`config.mk`:
```
export PLATFORM = ihp-sg13g2
export DESIGN_NAME = bus_arb2
export DESIGN_NICKNAME = d
export VERILOG_FILES = /design/src/rtl/bus_arb2.sv
export SDC_FILE = /design/constraint.sdc
export NUM_CORES = 1
export LEC_CHECK = 0
export ABC_AREA = 0
export BUFFER_PORTS_ARGS = -buffer_cell sg13g2_buf_4
export CORE_AREA = 20 20 83 86
export DETAILED_ROUTE_END_ITERATION = 10
export DIE_AREA = 0 0 103 106
export GPL_TIMING_DRIVEN = 0
export PLACE_DENSITY = 0.38
export SLEW_MARGIN = 15
export SYNTH_ARGS = -nofsm -noshare
export SYNTH_HDL_FRONTEND = slang
export SYNTH_SLANG_ARGS = --single-unit
```
`constraint.sdc`:
```
create_clock -name clk -period 1.95 [get_ports clk]
set_clock_uncertainty 0.15 [all_clocks]
set_input_delay 0.2925 -clock clk [delete_from_list [all_inputs] [get_ports clk]]
set_output_delay 0.2925 -clock clk [all_outputs]
set_load 0.1 [all_outputs]
```
`src/rtl/bus_arb2.sv`:
```
// Two-source round-robin arbiter driving a 2:1 bus mux select, with a
// valid/ready output handshake, per-source acks and bursts of up to BURST beats.
module bus_arb2 #(
  parameter int BURST = 4,
  parameter int CNT_W = 2
) (
  input  logic             clk,
  input  logic             reset,
  input  logic             req_1,
  input  logic             req_2,
  input  logic             out_ready,
  output logic             sel,
  output logic             out_valid,
  output logic             ack_1,
  output logic             ack_2,
  output logic [CNT_W-1:0] beat_cnt,
  output logic [1:0]       dbg_state
);

  // Handshake: a beat moves when out_valid & out_ready are both high on a
  // rising edge; the granted source sees ack_x in that same cycle and must
  // hold req_x high until it does.

  typedef enum logic [1:0] {
    IDLE = 2'd0,
    GNT1 = 2'd1,
    GNT2 = 2'd2
  } state_t;

  localparam logic [CNT_W-1:0] LAST_CNT = CNT_W'(BURST - 1);

  state_t           r_state;
  state_t           w_state_nxt;
  logic             r_last;        // 1 = source 2 held the last grant
  logic             w_last_nxt;
  logic [CNT_W-1:0] r_cnt;
  logic [CNT_W-1:0] w_cnt_nxt;
  logic             r_sel;
  logic             w_sel_nxt;
  logic             r_out_valid;
  logic             w_beat;

  assign w_beat = r_out_valid & out_ready;

  always_comb begin
    w_state_nxt = r_state;
    w_last_nxt  = r_last;
    w_cnt_nxt   = r_cnt;
    case (r_state)
      IDLE: begin
        if (req_1 && req_2)  w_state_nxt = r_last ? GNT1 : GNT2;
        else if (req_1)      w_state_nxt = GNT1;
        else if (req_2)      w_state_nxt = GNT2;
      end
      GNT1: begin
        if (w_beat) begin
          if ((r_cnt < LAST_CNT) && req_1) begin
            w_cnt_nxt = r_cnt + CNT_W'(1);
          end else begin
            // Re-arbitrate on the same edge so a waiting source sees no bubble.
            w_last_nxt = 1'b0;
            w_cnt_nxt  = '0;
            if (req_2)      w_state_nxt = GNT2;
            else if (req_1) w_state_nxt = GNT1;
            else            w_state_nxt = IDLE;
          end
        end
      end
      GNT2: begin
        if (w_beat) begin
          if ((r_cnt < LAST_CNT) && req_2) begin
            w_cnt_nxt = r_cnt + CNT_W'(1);
          end else begin
            w_last_nxt = 1'b1;
            w_cnt_nxt  = '0;
            if (req_1)      w_state_nxt = GNT1;
            else if (req_2) w_state_nxt = GNT2;
            else            w_state_nxt = IDLE;
          end
        end
      end
      default: begin
        w_state_nxt = IDLE;
        w_cnt_nxt   = '0;
      end
    endcase
  end

  // The select follows the granted source and keeps its value while idle.
  always_comb begin
    case (w_state_nxt)
      GNT1:    w_sel_nxt = 1'b0;
      GNT2:    w_sel_nxt = 1'b1;
      default: w_sel_nxt = r_sel;
    endcase
  end

  always_ff @(posedge clk or posedge reset) begin
    if (reset) begin
      r_state     <= IDLE;
      r_last      <= 1'b1;
      r_cnt       <= '0;
      r_sel       <= 1'b0;
      r_out_valid <= 1'b0;
    end else begin
      r_state     <= w_state_nxt;
      r_last      <= w_last_nxt;
      r_cnt       <= w_cnt_nxt;
      r_sel       <= w_sel_nxt;
      r_out_valid <= (w_state_nxt != IDLE);
    end
  end

  assign sel       = r_sel;
  assign out_valid = r_out_valid;
  assign ack_1     = (r_state == GNT1) & out_ready;
  assign ack_2     = (r_state == GNT2) & out_ready;
  assign beat_cnt  = r_cnt;
  assign dbg_state = r_state;

endmodule

```
## Word-level counts from Yosys, hierarchy flattened

Index checks and enable logic that the tools add are counted.

- Register bits: 7
- Latch bits: 0
- RAM bits: 0
- Memory bits (read-only): 0
- Input port bits: 5
- Word-level logic and storage cells: 52
- Memories kept: 0

- Add/subtract/negate cells: 1
- Multiply operators: 0
- Div/mod/pow operators: 0
- Order comparisons: 1
- Equal/unequal tests: 8
- Shifts and indexed selects: 0
- Multiplexer cells: 24
- Bitwise operators: 4
- Reductions and logical operators: 9

Operators by type and width:

| kind | count |
|---|---|
| $mux W2 | 15 |
| $pmux W2 S3 | 2 |
| $ne A2 B2 Y1 const B | 4 |
| $reduce_bool A2 Y1 | 3 |
| $mux W1 | 5 |
| $reduce_and A5 Y1 | 1 |
| $eq A2 B1 Y1 const B | 2 |
| $eq A2 B2 Y1 const B | 2 |
| $pmux W1 S2 | 2 |
| $and A1 B1 Y1 | 3 |
| $logic_and A1 B1 Y1 | 3 |
| $reduce_and A3 Y1 | 1 |
| $add A2 B1 Y2 const B | 1 |
| $logic_not A2 Y1 | 1 |
| $lt A2 B2 Y1 const B | 1 |
| $not A1 Y1 | 1 |

## Logic depth before layout (Yosys ltp)

- Depth after elaboration: 7
- Gate-level depth with buffers: 5
- Mapped depth without buffers: 5

## Worst setup path before layout

No wires, ideal clock.

- Path type: register to output
- From: register r_state[1] (netlist: dbg_state[1])
- To: output ack_2
- Data arrival time: 1.146 ns
- Required time: 1.507 ns
- Setup slack: 0.362 ns
- Cell stages (with the launch flop): 3
- Cell sequence: dfrbpq_1 > nor2b_1 > and2_1

- Cells in the longest elaborated chain, start to end: 2

Ends and longest elaborated chain:

| what | line | RTL |
|---|---|---|
| start, declared | 32 | `state_t r_state;` |
| start signal, assigned | 106 | `r_state <= w_state_nxt;` |
| $eq A2 B2 Y1 | 117 | `assign ack_2 = (r_state == GNT2) & out_ready;` |
| $and A1 B1 Y1 | 117 |  |
| end, declared | 15 | `output logic ack_2,` |

No other way between the ends.

## Worst setup path in the final report

Ends and elaborated chain as after synthesis.

==> flow_summary.yaml <==
synth:
  synth_commonest_cells: "7 x dfrbpq_1, 6 x inv_1"
  synth_nets: 52
  synth_xor_area_share_pct: 0
  yosysSeqAreaShare_pct: 48.7
  ys.flop_type: "dfrbpq_1"
  synthMuxAreaShare_pct: 0
  synth_compound_area_share_pct: 19.3
  post-synth-top-count-cell: "dfrbpq_1"
  synth_top_area_cell: "dfrbpq_1"
  syn_avg_cell_area_um2: 15.0
  synth_top_area_share_pct: 48.7
  syn_inst: 47
  ys_seq_elements: 7
  yosysUniqueCellTypes: 16
  yosys_warnings: 1
  synth_comb_area_leader: "simple AND/OR/NAND/NOR gates"
  synth_top_cells_by_area: "dfrbpq_1 49%, a21o_1 7.2%, a21oi_1 5.2%, and2_1 5.2%, inv_1 4.6%"
  syn-cell-area_um2: 704
  synth-simple-area-share_pct: 27.3
clock_network:
  clk_latency_ns: 0.15
  ctsHtreeMaxLevel: 1
  clock_sinks: 7
  cts_tree: "done"
  cts_root_buffer: "buf_2"
  hold_buffers: 0
  clock_path_buffers: 2
  path_clk_slew_ns: 0.05
  cts_inserted_buffers: 3
  ctsResizeCount: 0
  postCtsSetupBuffers: 0
sta:
  period_needed_ns: 1.40
  rsz0062_at_grt: "no"
  finalCritPeriodShare_pct: 71.6
  drv_slew: 0
  fmax_mhz: 717
  setup_tns_ns: 0
  drv_fanout: 0
  hold_viol: 0
  tightestPinTransition_ns: 0.203
  finalSetupViolations: 0
  hold_slack_ns: 0.167
  finalWorstSetupSlack_ns: 0.554
  relSlewSlack_pct: 91.9
global_route:
  grt_max_degree: 8
  grt_pass1_vias: 370
  grt_pass1_wl_mm: 2.32
  grtUsageTotal_pct: 1.99
  globalRouteOverflowTotal: 0
  grt_antenna_before_repair: 0
floorplanning:
  tap_cells: 0
  ios: 13
  die_h_um: 106
  initial_utilization_pct: 18.7
  die_w_um: 103
  die_area_mm2: 0.0109
  fp.coreArea_mm2: 0.00377
  core.rowCount: 16
worst_setup_path:
  crit_path_end_kind: "output port"
  crit_fanout: 6
  cpPeakStageDelay_ns: 0.25
  arrival_ns: 0.95
  critPathLaunchType: "register"
  path_class: "register to output port"
  cpMaxStageDelayCell: "dfrbpq_1"
  cp_cell_sequence: "nor2b_1 > and2_1 > buf_4"
  worst_ep_required_time_ns: 1.51
route:
  drt_wl_total_mm: 1.44
  viasPerCell: 5.63
  drc: 0
  drt-initial-drc-count: 15
  drtAntennaViolNets: 0
  first_pass_iters: 2
  wl_per_cell_um: 22.9
  vias: 355
finish:
  nNetsFinal: 69
  drive_above_1_share_pct: 25.4
  area_growth_syn_to_layout_pct: 29.4
  fillers: 273
  antenna_cells: 0
place:
  place_ws_ns: 0.720
  numPortBuffers: 12
  dpl.hpwl_mm: 1.17
  place_congestion: 0.488
status:
  status: "finished clean"
run:
  max_cap_violations: 0
pwr:
  ir_drop_mv: 9.24
  p_leak_uw: 0.181
  finalPower_uw: 868
  power_per_cell_area_mw_per_mm2: 953
hold_path:
  hp-class: "register to register"
## metal layers
layer	global-route usage [%]	vias to the layer above	wire [µm]
Metal1	-	196	-
Metal2	4.69	159	718
Metal3	3.46	0	723
Metal4	0	0	0
Metal5	0	-	0
## sequential cells by signal, summed over array words and instances, names as in the netlist
signal,flops
dbg_state,2
beat_cnt,2
r_last,1
out_valid,1
sel,1
## stage by stage
stage	area, µm²	std cells	util, %
detailed placement	878	59	23.3
finish	911	63	24.1
global route	911	63	24.1
global placement	878	59	23.3
CTS	911	63	24.1
floorplan	704	47	-
## worst paths after layout
path                                            to                   start  cells after the start  slack (ns)
max                                          ack_2  dbg_state[1]$_DFF_PP0_                      3        0.55
min                                sel$_DFFE_PP0P_         sel$_DFFE_PP0P_                      1        0.17
max reg2reg                beat_cnt[0]$_DFFE_PP0P_  dbg_state[1]$_DFF_PP0_                      5        0.78
max in group asynchronous  beat_cnt[0]$_DFFE_PP0P_                   reset                      2        1.29
min reg2reg                        sel$_DFFE_PP0P_         sel$_DFFE_PP0P_                      1        0.17
min in group asynchronous          sel$_DFFE_PP0P_                   reset                      2        0.34
## logic make-up after synthesis
family                 Yosys count
AND/OR/NAND/NOR                 21
flip-flops                       7
buffers and inverters            6
AO/OA/AOI/OAI                   13
## placed cells by master (no fill, tap or decap), types with 3 or more instances in the layout
cell type	count
a21o_1	4
dfrbpq_1	7
buf_4	12
and2_1	4
buf_2	3
nand2b_1	3
o21ai_1	3
nand2_1	4
inv_1	7
a21oi_1	4
## where the power goes
part           total (µW)  switching (µW)  internal (µW)
clock network        63.9            31.9           31.9
logic                 471             327            144
registers             333            44.5            289
total                 868             404            464
## final cells by class
class / instances / area (µm²) / share of cell area [%]
sequential: 7 / 343 / 37.6
multi-input combinational: 34 / 328 / 36.1
timing repair buffer: 12 / 174 / 19.1
inverter: 6 / 32.7 / 3.59
clock buffer: 3 / 27.2 / 2.99
clock inverter: 1 / 5.44 / 0.598
## critical path: cells and delay by family, from the launching register on
family / cells / cell delay, ns
AND/OR/NAND/NOR: 2 / 0.38
buffers and inverters: 1 / 0.16
flip-flops: 1 / 0.25
Power figures use the tool's default switching activity.
